==> src/rtl/hilo_div_unit_pkg.sv <==
// Shared definitions for the HI/LO divide unit: FSM encodings and common constants.
package hilo_div_unit_pkg;

  typedef enum logic [1:0] {
    S_IDLE    = 2'b00,
    S_DIVZERO = 2'b01,
    S_DIVON   = 2'b10,
    S_DONE    = 2'b11
  } div_state_e;

  localparam int          DIV_CYCLES = 32;
  localparam logic [31:0] ZeroWord   = 32'h0000_0000;
  localparam logic        DivStart   = 1'b1;
  localparam logic        DivStop    = 1'b0;

endpackage

==> src/rtl/hilo_div_unit_div_step.sv <==
// One restoring-division iteration: shift the working register left, then try
// to subtract the divisor magnitude from its upper DATA_W+1 bits.
module hilo_div_unit_div_step #(
  parameter int DATA_W = 32
) (
  input  logic [2*DATA_W:0] work,
  input  logic [DATA_W-1:0] divisor,
  output logic [2*DATA_W:0] next_work
);

  logic [2*DATA_W:0] shifted_s;
  logic [DATA_W+1:0] diff_s;

  assign shifted_s = {work[2*DATA_W-1:0], 1'b0};
  // One extra bit on the subtraction so its MSB is the borrow (negative result).
  assign diff_s    = {1'b0, shifted_s[2*DATA_W:DATA_W]} - {2'b00, divisor};

  // Keep the difference and set the quotient bit, or restore the shifted value.
  always_comb begin
    next_work = shifted_s;
    if (diff_s[DATA_W+1] == 1'b0) begin
      next_work = {diff_s[DATA_W:0], shifted_s[DATA_W-1:1], 1'b1};
    end else begin
      next_work = shifted_s;
    end
  end

endmodule

==> src/rtl/hilo_div_unit.sv <==
// Sequential MIPS DIV/DIVU engine producing HI (remainder) and LO (quotient).
// Optional feature macro: DIV_ANNUL_EN adds annul_i to cancel an in-flight divide.
module hilo_div_unit
  import hilo_div_unit_pkg::*;
#(
  parameter int DATA_W = DIV_CYCLES
) (
  input  logic              clk,
  input  logic              reset,
  input  logic              start_i,
  input  logic              signed_div_i,
  input  logic [DATA_W-1:0] opdata1_i,
  input  logic [DATA_W-1:0] opdata2_i,
`ifdef DIV_ANNUL_EN
  input  logic              annul_i,
`endif
  output logic              busy_o,
  output logic              ready_o,
  output logic [DATA_W-1:0] hi_o,
  output logic [DATA_W-1:0] lo_o
);

  localparam int                CNT_W    = $clog2(DATA_W + 1);
  localparam logic [CNT_W-1:0]  LAST_CNT = CNT_W'(DATA_W);
  localparam logic [DATA_W-1:0] ZERO_W   = DATA_W'(ZeroWord);

  div_state_e          state_r, state_s;
  logic [CNT_W-1:0]    cnt_r, cnt_s;
  logic [2*DATA_W:0]   work_r, work_s, step_s;
  logic                neg_quot_r, neg_quot_s;
  logic                neg_rem_r, neg_rem_s;
  logic [DATA_W-1:0]   hi_r, hi_s, lo_r, lo_s;
  logic                ready_r, ready_s;
  logic                annul_s;
  logic [DATA_W-1:0]   op1_mag_s, op2_mag_s, divisor_mag_r, divisor_mag_s;
  logic [DATA_W-1:0]   quot_s, rem_s;
  logic                unused_s;

`ifdef DIV_ANNUL_EN
  assign annul_s = annul_i;
`else
  assign annul_s = 1'b0;
`endif

  assign op1_mag_s = (signed_div_i && opdata1_i[DATA_W-1]) ? -opdata1_i : opdata1_i;
  assign op2_mag_s = (signed_div_i && opdata2_i[DATA_W-1]) ? -opdata2_i : opdata2_i;
  assign quot_s    = work_r[DATA_W-1:0];
  assign rem_s     = work_r[2*DATA_W-1:DATA_W];
  // The register MSB is always clear once a step settles; it only matters inside a step.
  assign unused_s  = work_r[2*DATA_W];

  hilo_div_unit_div_step #(.DATA_W(DATA_W)) u_div_step (
    .work      (work_r),
    .divisor   (divisor_mag_r),
    .next_work (step_s)
  );

  // Next-state and datapath update for the divide FSM.
  always_comb begin
    state_s       = state_r;
    cnt_s         = cnt_r;
    work_s        = work_r;
    divisor_mag_s = divisor_mag_r;
    neg_quot_s    = neg_quot_r;
    neg_rem_s     = neg_rem_r;
    hi_s          = hi_r;
    lo_s          = lo_r;
    if (annul_s) begin
      state_s = S_IDLE;
      cnt_s   = {CNT_W{1'b0}};
    end else begin
      case (state_r)
        S_IDLE: begin
          if (start_i == DivStart) begin
            cnt_s         = {CNT_W{1'b0}};
            divisor_mag_s = op2_mag_s;
            neg_quot_s    = signed_div_i & (opdata1_i[DATA_W-1] ^ opdata2_i[DATA_W-1]);
            neg_rem_s     = signed_div_i & opdata1_i[DATA_W-1];
            if (opdata2_i == ZERO_W) begin
              // Divide-by-zero keeps the raw dividend for HI.
              state_s = S_DIVZERO;
              work_s  = {{(DATA_W+1){1'b0}}, opdata1_i};
            end else begin
              state_s = S_DIVON;
              work_s  = {{(DATA_W+1){1'b0}}, op1_mag_s};
            end
          end else begin
            state_s = S_IDLE;
          end
        end
        S_DIVZERO: begin
          state_s = S_DONE;
          lo_s    = {DATA_W{1'b1}};
          hi_s    = work_r[DATA_W-1:0];
        end
        S_DIVON: begin
          if (cnt_r == LAST_CNT) begin
            state_s = S_DONE;
            lo_s    = neg_quot_r ? -quot_s : quot_s;
            hi_s    = neg_rem_r  ? -rem_s  : rem_s;
          end else begin
            work_s = step_s;
            cnt_s  = cnt_r + CNT_W'(1);
          end
        end
        S_DONE: begin
          if (start_i == DivStop) begin
            state_s = S_IDLE;
          end else begin
            state_s = S_DONE;
          end
        end
        default: begin
          state_s = S_IDLE;
        end
      endcase
    end
    ready_s = (state_s == S_DONE);
  end

  // State and result registers; reset clears everything at once.
  always_ff @(posedge clk or negedge reset) begin
    if (!reset) begin
      state_r       <= S_IDLE;
      cnt_r         <= {CNT_W{1'b0}};
      work_r        <= {(2*DATA_W+1){1'b0}};
      divisor_mag_r <= ZERO_W;
      neg_quot_r    <= 1'b0;
      neg_rem_r     <= 1'b0;
      hi_r          <= ZERO_W;
      lo_r          <= ZERO_W;
      ready_r       <= 1'b0;
    end else begin
      state_r       <= state_s;
      cnt_r         <= cnt_s;
      work_r        <= work_s;
      divisor_mag_r <= divisor_mag_s;
      neg_quot_r    <= neg_quot_s;
      neg_rem_r     <= neg_rem_s;
      hi_r          <= hi_s;
      lo_r          <= lo_s;
      ready_r       <= ready_s;
    end
  end

  assign busy_o  = (state_r == S_DIVON) | (state_r == S_DIVZERO) |
                   ((state_r == S_IDLE) & start_i);
  assign ready_o = ready_r;
  assign hi_o    = hi_r;
  assign lo_o    = lo_r;

endmodule

==> config.mk <==
export PLATFORM = asap7
export DESIGN_NAME = hilo_div_unit
export DESIGN_NICKNAME = d
export VERILOG_FILES = /design/src/rtl/hilo_div_unit_pkg.sv /design/src/rtl/hilo_div_unit_div_step.sv /design/src/rtl/hilo_div_unit.sv
export SDC_FILE = /design/constraint.sdc
export NUM_CORES = 1
export LEC_CHECK = 0
export BUFFER_PORTS_ARGS = -buffer_cell BUFx4_ASAP7_75t_R
export CAP_MARGIN = 15
export CORE_MARGIN = 1.5
export CORE_UTILIZATION = 30
export CORNER = TC
export DETAILED_ROUTE_END_ITERATION = 6
export GPL_TIMING_DRIVEN = 0
export PLACE_DENSITY = 0.54
export SLEW_MARGIN = 0
export SYNTH_ARGS = -nofsm -noshare
export SYNTH_HDL_FRONTEND = slang
export SYNTH_SLANG_ARGS = --single-unit
==> constraint.sdc <==
# times in ps, capacitances in fF
create_clock -name clk -period 855 [get_ports clk]
set_input_delay 256.5 -clock clk [delete_from_list [all_inputs] [get_ports clk]]
set_output_delay 256.5 -clock clk [all_outputs]
set_load 0.5 [all_outputs]
==> reports/metrics.sh, run 1 <==
MIN-DELAY-PATH-CLASS='flip-flop to flip-flop'
ROUTED-WL-M4_MICRONS=449
PLACEMENT.IO_BUFFERS=133
DRT.ANTENNA.VIOLATING_NETS=0
PRE_CTS_WS_PS=72.4
SYNTHESIS.YOSYS.WARNINGS=1
CTS-ROOT-BUF='BUFx8_ASAP7_75t_R'
DIEAREA_SQ_UM=815
WHS_PS=56.3
SYNTH_SEQUENTIAL_AREA_RATIO_PCT=33.1
MAX_CAP_VIOLATIONS=0
CRIT_ARRIVAL_PS=759
PWR_DENSITY_CELL_nW_PER_UM2=8850
RSZ0062_AT_GRT='no'
NETLIST_TOP_CELLS_AREA='DFFASRHQNx1_ASAP7_75t_R 33%, XNOR2x2_ASAP7_75t_R 11%, AO21x1_ASAP7_75t_R 8.2%'
POST-CTS-SETUP-BUFFER-COUNT=0
ROUTE.DETAILED.WL_PER_INST_MICRONS=2.68
MAX_SLEW_VIOLATION_COUNT=0
DRT-INITIAL-DRC-COUNT=289
CP_DATA_REQUIRED_TIME_PS=909
FIN_CELLS=2026
POST-ROUTE-PERIOD-UTIL_PCT=82.5
INITIAL_UTILIZATION_PCT=30.3
FIN_SKEW_PS=12.8
WORST_SLEW_PIN_SLEW_PS=132
CTS_REPAIR_RESIZE_COUNT=0
GLOBAL_ROUTE_WIRE_LENGTH_BEFORE_REPAIR_MICRONS=8020
CTS_BUFFERS=17
VIAS=15000
CTS.CLK_SLEW.WORST_PATHS_PS=14
REPORT.FINAL.HOLD_VIOL_COUNT=0
CTS_TREE='done'
PLACEMENT_ROWS=94
STARTPOINT_TYPE='input pin'
SYNTHESIS.AREA_PER_INSTANCE_SQ_UM=0.135
CRIT_CHAIN='BUFx4, OR5x1, OR5x1, BUFx3, OR4x1, OR5x1, OR4x1, AND3x2, BUFx2, AND2x2, XNOR2x2, AO21x1, OAI21x1'
FINALWEIGHTEDCONGESTION=0.581
HOLDBUFCOUNTCTS=0
SYN-INSTANCE-COUNT=1453
FINALPOWER_mW=2.05
CP_SLOWEST_STAGE_DELAY_PS=66
NETLIST.TOP_CELL.BY_AREA='DFFASRHQNx1_ASAP7_75t_R'
AREAGROWTHSYNTHTOFINISH_PCT=18.5
CTSHTREEMAXLEVEL=4
GRT_START_MAX_NET_PINS=69
DESIGN.CORE.AREA_SQ_UM=647
TOP_LEVEL_PORTS=134
FINALWORSTSETUPSLACK_PS=149
DIE_SPAN_X_MICRONS=28.5
TRITONCTS_NUM_SINKS=171
DRT_DRC_VIOLATIONS_LEFT=0
WORST_PATH_MOST_REPEATED_CELL='OR5x1_ASAP7_75t_R'
YS_SEQ_ELEMENTS=171
GLOBALROUTEOVERFLOWTOTAL=0
GRT_USAGE_PCT=7.94
DP_HPWL_MICRONS=4360
WORSTPATHMAXFANOUT=10
POWER_LEAKAGE_nW=173
CTS_MAX_PATH_BUFFERS=2
SYNTH.TOP_CELL.AREA_SHARE_PCT=33.1
SYNTH.CELL_AREA_SQ_UM=196
SHARE_OF_POST_ROUTE_CELLS_WITH_DRIVE_STRENGTH_ABOVE_1_PCT=40.2
SYNTHARSTFLOPSHARE_PCT=100
CRITPATHCAPTURETYPE='flip-flop'
WL_M2_MICRONS=2290
YOSYS_MOST_USED_DFF='DFFASRHQNx1_ASAP7_75t_R'
ANTENNA_CELLS=0
FINALSETUPTNS_PS=0
DETAIL_ROUTE.VIAS_PER_CELL=7.43
TIMING.FINAL.SETUP_VIOLATIONS=0
WORST_SKEW_PAIR.LATE_LATENCY_PS=88
OUTCOME='complete, no violations'
POSTROUTEWIRELENGTH_MICRONS=5420
TIMING.MAX_SLEW.REL_SLACK_PCT=58.6
M3ROUTEDLENGTH_MICRONS=2590
NUMBER_OF_GLOBAL_ROUTE_VIAS_BEFORE_REPAIR=13400
SYNTH_CELL_TYPES=40
PLACED_CELLS_INCL_TAPS=1994
MAX_FREQ_MHz=1420
LAYOUT_COMMON_CELLS='183 x AO21x1_ASAP7_75t_R, 171 x DFFASRHQNx1_ASAP7_75t_R, 171 x TIEHIx1_ASAP7_75t_R'
HEIGHT_OF_THE_DIE_MICRONS=28.5
LAYOUT_MIN_CYCLE_TIME_PS=706
PEAKVDDDROP_uV=2910
TIMING.SETUP.CRITICAL_PATH_CLASS='input pin to flip-flop'
SLOWEST_STAGE='OR5x1_ASAP7_75t_R'
LAYOUT.CELLS.MOST_COMMON='AO21x1_ASAP7_75t_R'
DETAIL_ROUTE.FIRST_PASS.ITERATIONS=4
FINALNETCOUNT=1846
[metrics by stage]
stage	cell area (sq um)	utilization, %
2_1_floorplan	203	-
3_3_place_gp	224	34.6
3_5_place_dp	225	34.7
4_1_cts	232	35.9
5_1_grt	232	35.9
6_report	232	35.9
[worst max-delay path: cells and delay by family]
kind	cells	cell delay, ps
AOI/OAI and AO/OA	2	32
xor gates and xnor gates	1	25
buffers and inverters	3	87
and+or+nand+nor	7	350
[path summary, 6_finish.rpt]
kind,endpoint,slack (ps),startpoint,depth (start not counted)
min in group asynchronous,lo_o[4],178,reset,1
worst min register to register,lo_o[25],56,lo_o[25],1
max in group asynchronous,divisor_mag_r[31],562,reset,2
worst max register to register,work_r[48],312,work_r[48],11
worst max-delay path,work_r[10],149,opdata2_i[3],13
worst min-delay path,lo_o[25],56,lo_o[25],1
[cells in the mapped netlist (all sizes together) (5+ instances only)]
cell type and number:
AND2 85, AND3 62, AND4 15, AND5 9, AO21 183, AO22 15
AO221 12, AO31 5, AO32 16, AOI21 28, AOI22 22, BUF 93
DFFASRHQN 171, INV 135, MAJ 24, NAND2 69, NAND3 13, NOR2 18
OA21 81, OA211 46, OAI21 35, OAI22 8, OR2 38, OR3 57
OR4 14, OR5 6, XNOR2 145, XOR2 34
[kinds of logic after synthesis]
| logic type | count (synthesis) | share of synthesized area [%] |
|---|---|---|
| xor+xnor | 179 | 14.7 |
| compound gates | 462 | 25.7 |
| flops | 171 | 33.1 |
| other cells | 1 | 0.0223 |
| simple gates | 387 | 18.3 |
| buf+inv | 228 | 6.53 |
| fa+ha+maj | 25 | 1.71 |
[report_power, final]
| group | total [mW] | leakage (nW) | internal (mW) | switching, mW |
|---|---|---|---|---|
| registers | 0.511 | 29.8 | 0.388 | 0.123 |
| clock network | 0.257 | 10.3 | 0.144 | 0.113 |
| logic | 1.28 | 133 | 0.713 | 0.572 |
[sequential cells by signal, indices dropped and copies added (netlist names)]
signal / flops
neg_rem_r: 1
work_r: 64
state_r: 2
neg_quot_r: 1
ready_o: 1
cnt_r: 6
lo_o: 32
hi_o: 32
divisor_mag_r: 32
[layer usage]
metal	GRT usage [%]	up-vias	share of wire, %
M1	-	5496	-
M2	19.2	8695	42
M3	15.7	780	48
M4	2.13	78	8.3
M5	1.63	0	1.8
M6	0	0	0
M7	0	-	0
[final cells by class]
cell class,count,area (sq um)
Fill cell,3161,415
Clock buffer,19,5.45
Tie cell,171,7.48
Buffer,93,6.88
Multi-Input combinational cell,1053,118
Sequential cell,171,64.8
Clock inverter,13,2.00
Inverter,135,5.90
Tap cell,236,6.88
Timing Repair Buffer,135,14.5
No activity file was read; power rests on OpenSTA's default activity.
==> run 2, diff against run 1 <==
--- a/config.mk
+++ b/config.mk
@@ -5,6 +5,7 @@
 export SDC_FILE = /design/constraint.sdc
 export NUM_CORES = 1
 export LEC_CHECK = 0
+export ABC_AREA = 1
 export BUFFER_PORTS_ARGS = -buffer_cell BUFx4_ASAP7_75t_R
 export CAP_MARGIN = 15
 export CORE_MARGIN = 1.5
==> constraint.sdc (replaced) <==
# times in ps, capacitances in fF
create_clock -name clk -period 680 [get_ports clk]
set_input_delay 204 -clock clk [delete_from_list [all_inputs] [get_ports clk]]
set_output_delay 204 -clock clk [all_outputs]
set_load 0.5 [all_outputs]
==> run 2 against run 1 <==
Critical path depth shrank 6. Synthesized cell count is 25% higher. Core utilization down 0.64 points. Sequential power rose by 37%. Clock skew fell by 5.4 ps. Count of clock-buffer cells in the layout up 3. Setup slack got worse by 110 ps. Final cell count up 19%. Global-route usage increased by 0.83 points. Combinational power rose by 93%. Die area rose by 12%. Clock power rose by 27%. Critical endpoint is now busy_o. Largest cell class unchanged.
==> reports/metrics.sh, run 2 <==
SYNTHMOSTINSTANTIATEDCELL='INVx1_ASAP7_75t_R'
DIEAREA_SQ_UM=911
SYNTHESIS.YOSYS.WARNINGS=1
POWER_LEAKAGE_nW=180
LAYOUT_MIN_CYCLE_TIME_PS=637
SYNTHARSTFLOPSHARE_PCT=100
SYN-INSTANCE-COUNT=1815
LAYOUT_COMMON_CELLS='253 x INVx1_ASAP7_75t_R, 202 x AO21x1_ASAP7_75t_R, 171 x DFFASRHQNx1_ASAP7_75t_R, 171 x TIEHIx1_ASAP7_75t_R, 169 x NAND2x1_ASAP7_75t_R'
CRITPATHCAPTURETYPE='output pin'
DETAIL_ROUTE.VIAS_PER_CELL=7.22
WORST_R2R_STARTPOINT='state_r[0]'
SYNTH_COMB_AREA_LEADER='simple AND/OR/NAND/NOR gates'
SETUP.REG_TO_REG.WORST_SLACK_PS=232
YOSYS_MOST_USED_DFF='DFFASRHQNx1_ASAP7_75t_R'
YS_SEQ_ELEMENTS=171
NUMBER_OF_GLOBAL_ROUTE_VIAS_BEFORE_REPAIR=15500
CRIT_ARRIVAL_PS=433
NETLIST.TOP_CELL.BY_AREA='DFFASRHQNx1_ASAP7_75t_R'
SIMPLE_GATE_SHARE_OF_THE_SYNTHESIZED_AREA_PCT=27.3
GRT_START_MAX_NET_PINS=51
STARTPOINT_TYPE='input pin'
INITIAL_UTILIZATION_PCT=30.2
FIN_SKEW_PS=7.36
YS_TOP_CELLS_BY_COUNT='253 x INVx1_ASAP7_75t_R, 202 x AO21x1_ASAP7_75t_R, 171 x DFFASRHQNx1_ASAP7_75t_R'
WORST-PATH-BUF-INV=5
TIMING.FINAL.SETUP_VIOLATIONS=0
HEIGHT_OF_THE_DIE_MICRONS=30.2
HOLDBUFCOUNTCTS=0
TOP_LEVEL_PORTS=134
POST_SYNTH_XOR_AREA_FRACTION_PCT=7.72
CTS.CLK_SLEW.WORST_PATHS_PS=13
DRT_DRC_VIOLATIONS_LEFT=0
CP_SLOWEST_STAGE_DELAY_PS=49
PLACEMENT_ROWS=100
GRT_USAGE_PCT=8.77
MAX_FREQ_MHz=1570
VIAS=17400
R2R_CELLS=9
PEAKVDDDROP_uV=4740
FINALPOWER_mW=3.50
HOLDPATHEND='hi_o[6]'
AREAGROWTHSYNTHTOFINISH_PCT=16.5
CTS_MAX_PATH_BUFFERS=2
TRITONCTS_NUM_SINKS=171
CPLARGESTDELAYFAMILY='buffers and inverters'
WORST_SKEW_PAIR.LATE_LATENCY_PS=86
SYNTH_SEQUENTIAL_AREA_RATIO_PCT=29.2
WORSTHOLDSTART='hi_o[6]'
SYNTH_COMPOUND_GATE_AREA_SHARE_PCT=26.7
FINALSETUPTNS_PS=0
SYNTH.CELL_AREA_SQ_UM=222
HOLD-PATH-CELL-COUNT=1
MIN-DELAY-PATH-CLASS='flip-flop to flip-flop'
LARGEST_REG_FLOPS=64
FINALWEIGHTEDCONGESTION=0.601
TIMING.MAX_SLEW.REL_SLACK_PCT=62.6
CAPTURING_POINT_OF_THE_WORST_REG2REG_PATH='hi_o[7]'
OUTCOME='complete, no violations'
PWR_DENSITY_CELL_nW_PER_UM2=13600
NETLIST_TOP_CELLS_AREA='DFFASRHQNx1_ASAP7_75t_R 29%, OAI21x1_ASAP7_75t_R 8.8%, AO21x1_ASAP7_75t_R 8.0%'
ROUTE.DETAILED.WL_PER_INST_MICRONS=2.76
TIMING.SETUP.CRITICAL_PATH_CLASS='input pin to output pin'
DETAIL_ROUTE.FIRST_PASS.ITERATIONS=4
DIE_SPAN_X_MICRONS=30.2
CP_DATA_REQUIRED_TIME_PS=476
FINALWORSTSETUPSLACK_PS=43.1
SYNTH.TOP_CELL.AREA_SHARE_PCT=29.2
CTS_REPAIR_RESIZE_COUNT=0
PRE_CTS_WS_PS=44.8
DP_HPWL_MICRONS=5490
SYNTH_CELL_TYPES=43
CTSHTREEMAXLEVEL=4
GLOBALROUTEOVERFLOWTOTAL=0
YOSYS.AREA_SHARE.ADDER_PCT=0.210
CRIT_CHAIN='BUFx4, AND3x1, BUFx2, INVx1, BUFx2, NAND2x1, BUFx4'
SYNTHESIS.AREA_PER_INSTANCE_SQ_UM=0.122
REPORT.FINAL.HOLD_VIOL_COUNT=0
POSTROUTEWIRELENGTH_MICRONS=6640
SHARE_OF_POST_ROUTE_CELLS_WITH_DRIVE_STRENGTH_ABOVE_1_PCT=25.6
FINALNETCOUNT=2209
CTS-ROOT-BUF='BUFx8_ASAP7_75t_R'
WORSTPATHMAXFANOUT=10
POST-ROUTE-PERIOD-UTIL_PCT=93.7
RSZ0062_AT_GRT='no'
POST-CTS-SETUP-BUFFER-COUNT=0
PLACEMENT.IO_BUFFERS=133
FINAL_CORE_UTILIZATION_PCT=35.2
DRT-INITIAL-DRC-COUNT=242
WORST_SLEW_PIN_SLEW_PS=120
LAYOUT.CELLS.MOST_COMMON='INVx1_ASAP7_75t_R'
LARGEST-REGISTER='work_r'
CTS_TREE='done'
SLOWEST_STAGE='BUFx2_ASAP7_75t_R'
ANTENNA_CELLS=0
CTS_BUFFERS=17
DRT.ANTENNA.VIOLATING_NETS=0
MAX_SLEW_VIOLATION_COUNT=0
DESIGN.CORE.AREA_SQ_UM=733
GLOBAL_ROUTE_WIRE_LENGTH_BEFORE_REPAIR_MICRONS=9600
MAX_CAP_VIOLATIONS=0
-- run 2: worst register-to-register path: stages, from the launching register on --
cell                     delay, ps
DFFASRHQNx1_ASAP7_75t_R         92
INVx2_ASAP7_75t_R               44
NOR2x2_ASAP7_75t_R              36
INVx2_ASAP7_75t_R               21
NOR2x2_ASAP7_75t_R              41
NOR2x2_ASAP7_75t_R              40
INVx2_ASAP7_75t_R               30
BUFx3_ASAP7_75t_R               35
BUFx2_ASAP7_75t_R               47
AO22x1_ASAP7_75t_R              40
-- run 2: logic make-up after synthesis --
family                     count (synthesis)
adders and majority gates                  3
AOI/OAI and AO/OA                        552
DFF                                      171
buffers and inverters                    352
other                                      1
xor gates and xnor gates                 106
and+or+nand+nor                          630
-- run 2: where the power goes --
group	switching, mW	leakage, nW	total [mW]	internal (mW)
Clock	0.133	10.4	0.327	0.194
Combinational	1.42	140	2.47	1.06
Sequential	0.178	29.9	0.702	0.524
-- run 2: final cells by class --
class,count,area [sq um]
Buffer,84,7.42
Clock buffer,22,6.11
Clock inverter,9,0.758
Fill cell,3670,475
Inverter,268,12.0
Multi-Input combinational cell,1291,138
Sequential cell,171,64.8
Tap cell,251,7.32
Tie cell,171,7.48
Timing Repair Buffer,136,14.9
-- run 2: metrics by stage --
step                hold slack [ps]  cell area, sq um  instances
finish                         56.9               258       2403
detailed placement             57.8               251       2372
global placement               57.6               250       2369
CTS                            57.5               258       2403
global route                   59.5               258       2403
floorplan                      54.6               229       1985
-- run 2: worst max-delay path by stage --
stage | slack (ps) | start | cells past startpoint | endpoint
2_1_floorplan | 139 | start_i | 5 | busy_o
3_3_place_gp | 45 | start_i | 7 | busy_o
3_5_place_dp | 45 | start_i | 7 | busy_o
4_1_cts | 44 | start_i | 7 | busy_o
5_1_grt | 35 | start_i | 7 | busy_o
6_report | 43 | start_i | 7 | busy_o
-- run 2: metal layers --
layer,vias up,routed length [microns],track usage (%)
M1,6382,-,-
M2,9829,2810,21.8
M3,1030,2990,16.2
M4,104,668,3.09
M5,6,171,2.01
M6,0,3,0
M7,-,0,0
==> run 3, diff against run 2 <==
--- a/config.mk
+++ b/config.mk
@@ -5,15 +5,14 @@
 export SDC_FILE = /design/constraint.sdc
 export NUM_CORES = 1
 export LEC_CHECK = 0
-export ABC_AREA = 1
 export BUFFER_PORTS_ARGS = -buffer_cell BUFx4_ASAP7_75t_R
 export CAP_MARGIN = 15
 export CORE_MARGIN = 1.5
-export CORE_UTILIZATION = 30
+export CORE_UTILIZATION = 45
 export CORNER = TC
 export DETAILED_ROUTE_END_ITERATION = 6
 export GPL_TIMING_DRIVEN = 0
-export PLACE_DENSITY = 0.54
+export PLACE_DENSITY = 0.71
 export SLEW_MARGIN = 0
 export SYNTH_ARGS = -nofsm -noshare
 export SYNTH_HDL_FRONTEND = slang
==> run 3 against run 2 <==
Combinational power down 35%. Count of clock-buffer cells in the layout down 4. Sequential cell count unchanged.
==> reports/metrics.sh, run 3 (same netlist as run 1, synthesis figures left out) <==
SETUP.REG_TO_REG.WORST_SLACK_PS=144
HOLDBUFCOUNTCTS=0
DRT_DRC_VIOLATIONS_LEFT=0
POWER_LEAKAGE_nW=171
DESIGN.CORE.AREA_SQ_UM=428
POSTROUTEWIRELENGTH_MICRONS=5010
SHARE_OF_POST_ROUTE_CELLS_WITH_DRIVE_STRENGTH_ABOVE_1_PCT=40.3
GLOBAL_ROUTE_WIRE_LENGTH_BEFORE_REPAIR_MICRONS=7500
MIN-DELAY-PATH-CLASS='flip-flop to flip-flop'
PLACEMENT.IO_BUFFERS=133
POST-CTS-SETUP-BUFFER-COUNT=0
TIMING.MAX_SLEW.REL_SLACK_PCT=62.1
WORST_SLEW_PIN_SLEW_PS=121
DETAIL_ROUTE.VIAS_PER_CELL=7.78
WHS_PS=56.6
MAX_CAP_VIOLATIONS=0
PWR_DENSITY_CELL_nW_PER_UM2=11000
CTS.CLK_SLEW.WORST_PATHS_PS=20
MAX_FREQ_MHz=1560
GRT_START_MAX_NET_PINS=54
LAYOUT.CELLS.MOST_COMMON='AO21x1_ASAP7_75t_R'
ANTENNA_CELLS=0
FINALNETCOUNT=1847
PEAKVDDDROP_uV=3840
LARGEST-REGISTER='work_r'
DETAIL_ROUTE.FIRST_PASS.ITERATIONS=4
NUMBER_OF_GLOBAL_ROUTE_VIAS_BEFORE_REPAIR=13300
LAYOUT_COMMON_CELLS='183 x AO21x1_ASAP7_75t_R, 171 x DFFASRHQNx1_ASAP7_75t_R, 171 x TIEHIx1_ASAP7_75t_R'
CRIT_ARRIVAL_PS=706
DIE_SPAN_X_MICRONS=23.9
MAX_SLEW_VIOLATION_COUNT=0
GRT_USAGE_PCT=10.5
TIMING.SETUP.CRITICAL_PATH_CLASS='input pin to flip-flop'
CTS_BUFFERS=17
HEIGHT_OF_THE_DIE_MICRONS=23.9
DP_HPWL_MICRONS=4050
FIN_SKEW_PS=7.39
CTS_REPAIR_RESIZE_COUNT=0
CP_DATA_REQUIRED_TIME_PS=743
REPORT.FINAL.HOLD_VIOL_COUNT=0
CRITPATHCAPTURETYPE='flip-flop'
PLACEMENT_ROWS=76
TIMING.FINAL.SETUP_VIOLATIONS=0
TOP_LEVEL_PORTS=134
STARTPOINT_TYPE='input pin'
WORSTPATHMAXFANOUT=10
OUTCOME='complete, no violations'
CTS-ROOT-BUF='BUFx4_ASAP7_75t_R'
DRT-INITIAL-DRC-COUNT=406
FINALWEIGHTEDCONGESTION=0.599
VIAS=15100
GLOBALROUTEOVERFLOWTOTAL=0
WORST_SKEW_PAIR.LATE_LATENCY_PS=92
POST-ROUTE-PERIOD-UTIL_PCT=94.5
CTSHTREEMAXLEVEL=4
LAYOUT_MIN_CYCLE_TIME_PS=643
RSZ0062_AT_GRT='no'
INITIAL_UTILIZATION_PCT=45.8
LARGEST_REG_FLOPS=64
CTS_TREE='done'
FINALPOWER_mW=2.50
ROUTE.DETAILED.WL_PER_INST_MICRONS=2.58
CTS_MAX_PATH_BUFFERS=2
DRT.ANTENNA.VIOLATING_NETS=0
DIEAREA_SQ_UM=569
AREAGROWTHSYNTHTOFINISH_PCT=16.7
TRITONCTS_NUM_SINKS=171
[run 3: cell count changes in the layout (fill, tap and decap cells not counted), sizes merged, moves of 45 or more]
| cell | before | now |
|---|---|---|
| XNOR2 | 30 | 145 |
| OAI21 | 167 | 35 |
| AOI21 | 73 | 28 |
| NAND2 | 170 | 69 |
| NOR2 | 162 | 18 |
| INV | 277 | 145 |
[run 3: final cells by class]
class,instances,area [sq um]
Fill cell,2198,199
Multi-Input combinational cell,1053,118
Sequential cell,171,64.8
Timing Repair Buffer,136,14.9
Tie cell,171,7.48
Buffer,93,6.88
Inverter,135,5.90
Tap cell,152,4.43
Clock buffer,18,3.54
Clock inverter,14,2.43
[run 3: worst max-delay path, cell delays in order]
cell and delay [ps]:
BUFx4_ASAP7_75t_R 25, OR5x1_ASAP7_75t_R 55, OR5x1_ASAP7_75t_R 51, BUFx3_ASAP7_75t_R 27, OR4x1_ASAP7_75t_R 50, OR5x1_ASAP7_75t_R 66
OR4x1_ASAP7_75t_R 58, AND3x2_ASAP7_75t_R 36, BUFx2_ASAP7_75t_R 37, AND2x2_ASAP7_75t_R 31, XNOR2x2_ASAP7_75t_R 26, AO21x1_ASAP7_75t_R 23
OAI21x1_ASAP7_75t_R 9
[run 3: where the power goes]
part,total (mW),internal (mW),switching (mW)
combinational,1.61,0.897,0.712
sequential,0.638,0.486,0.152
clock,0.258,0.122,0.136
total,2.50,1.51,1.00
[run 3: per-stage QoR]
stage | instance area [sq um] | setup slack [ps] | instances | setup TNS (ps) | util (%)
2_1_floorplan | 203 | 29.7 | 1623 | 0 | -
3_3_place_gp | 221 | -51.0 | 1908 | -1044 | 51.7
3_5_place_dp | 223 | -52.6 | 1911 | -1077 | 52.0
4_1_cts | 228 | 40.9 | 1943 | 0 | 53.4
5_1_grt | 228 | 30.7 | 1943 | 0 | 53.4
6_report | 228 | 37.2 | 1943 | 0 | 53.4
[run 3: final timing paths]
| kind | start | end | depth (start not counted) |
|---|---|---|---|
| max reg2reg | work_r[2] | lo_o[31] | 10 |
| min reg2reg | lo_o[10] | lo_o[10] | 1 |
| max | opdata2_i[3] | work_r[10] | 13 |
| max in group asynchronous | reset | divisor_mag_r[25] | 3 |
| min in group asynchronous | reset | lo_o[1] | 1 |
| min | lo_o[10] | lo_o[10] | 1 |
[run 3: layer usage]
layer / track usage, % / up-vias / routed length [microns]
M5: 2.58 / 2 / 159
M7: 0 / - / 0
M6: 0 / 0 / 0
M2: 24.6 / 8424 / 1790
M4: 2.39 / 133 / 558
M3: 21.7 / 1060 / 2500
M1: - / 5496 / -
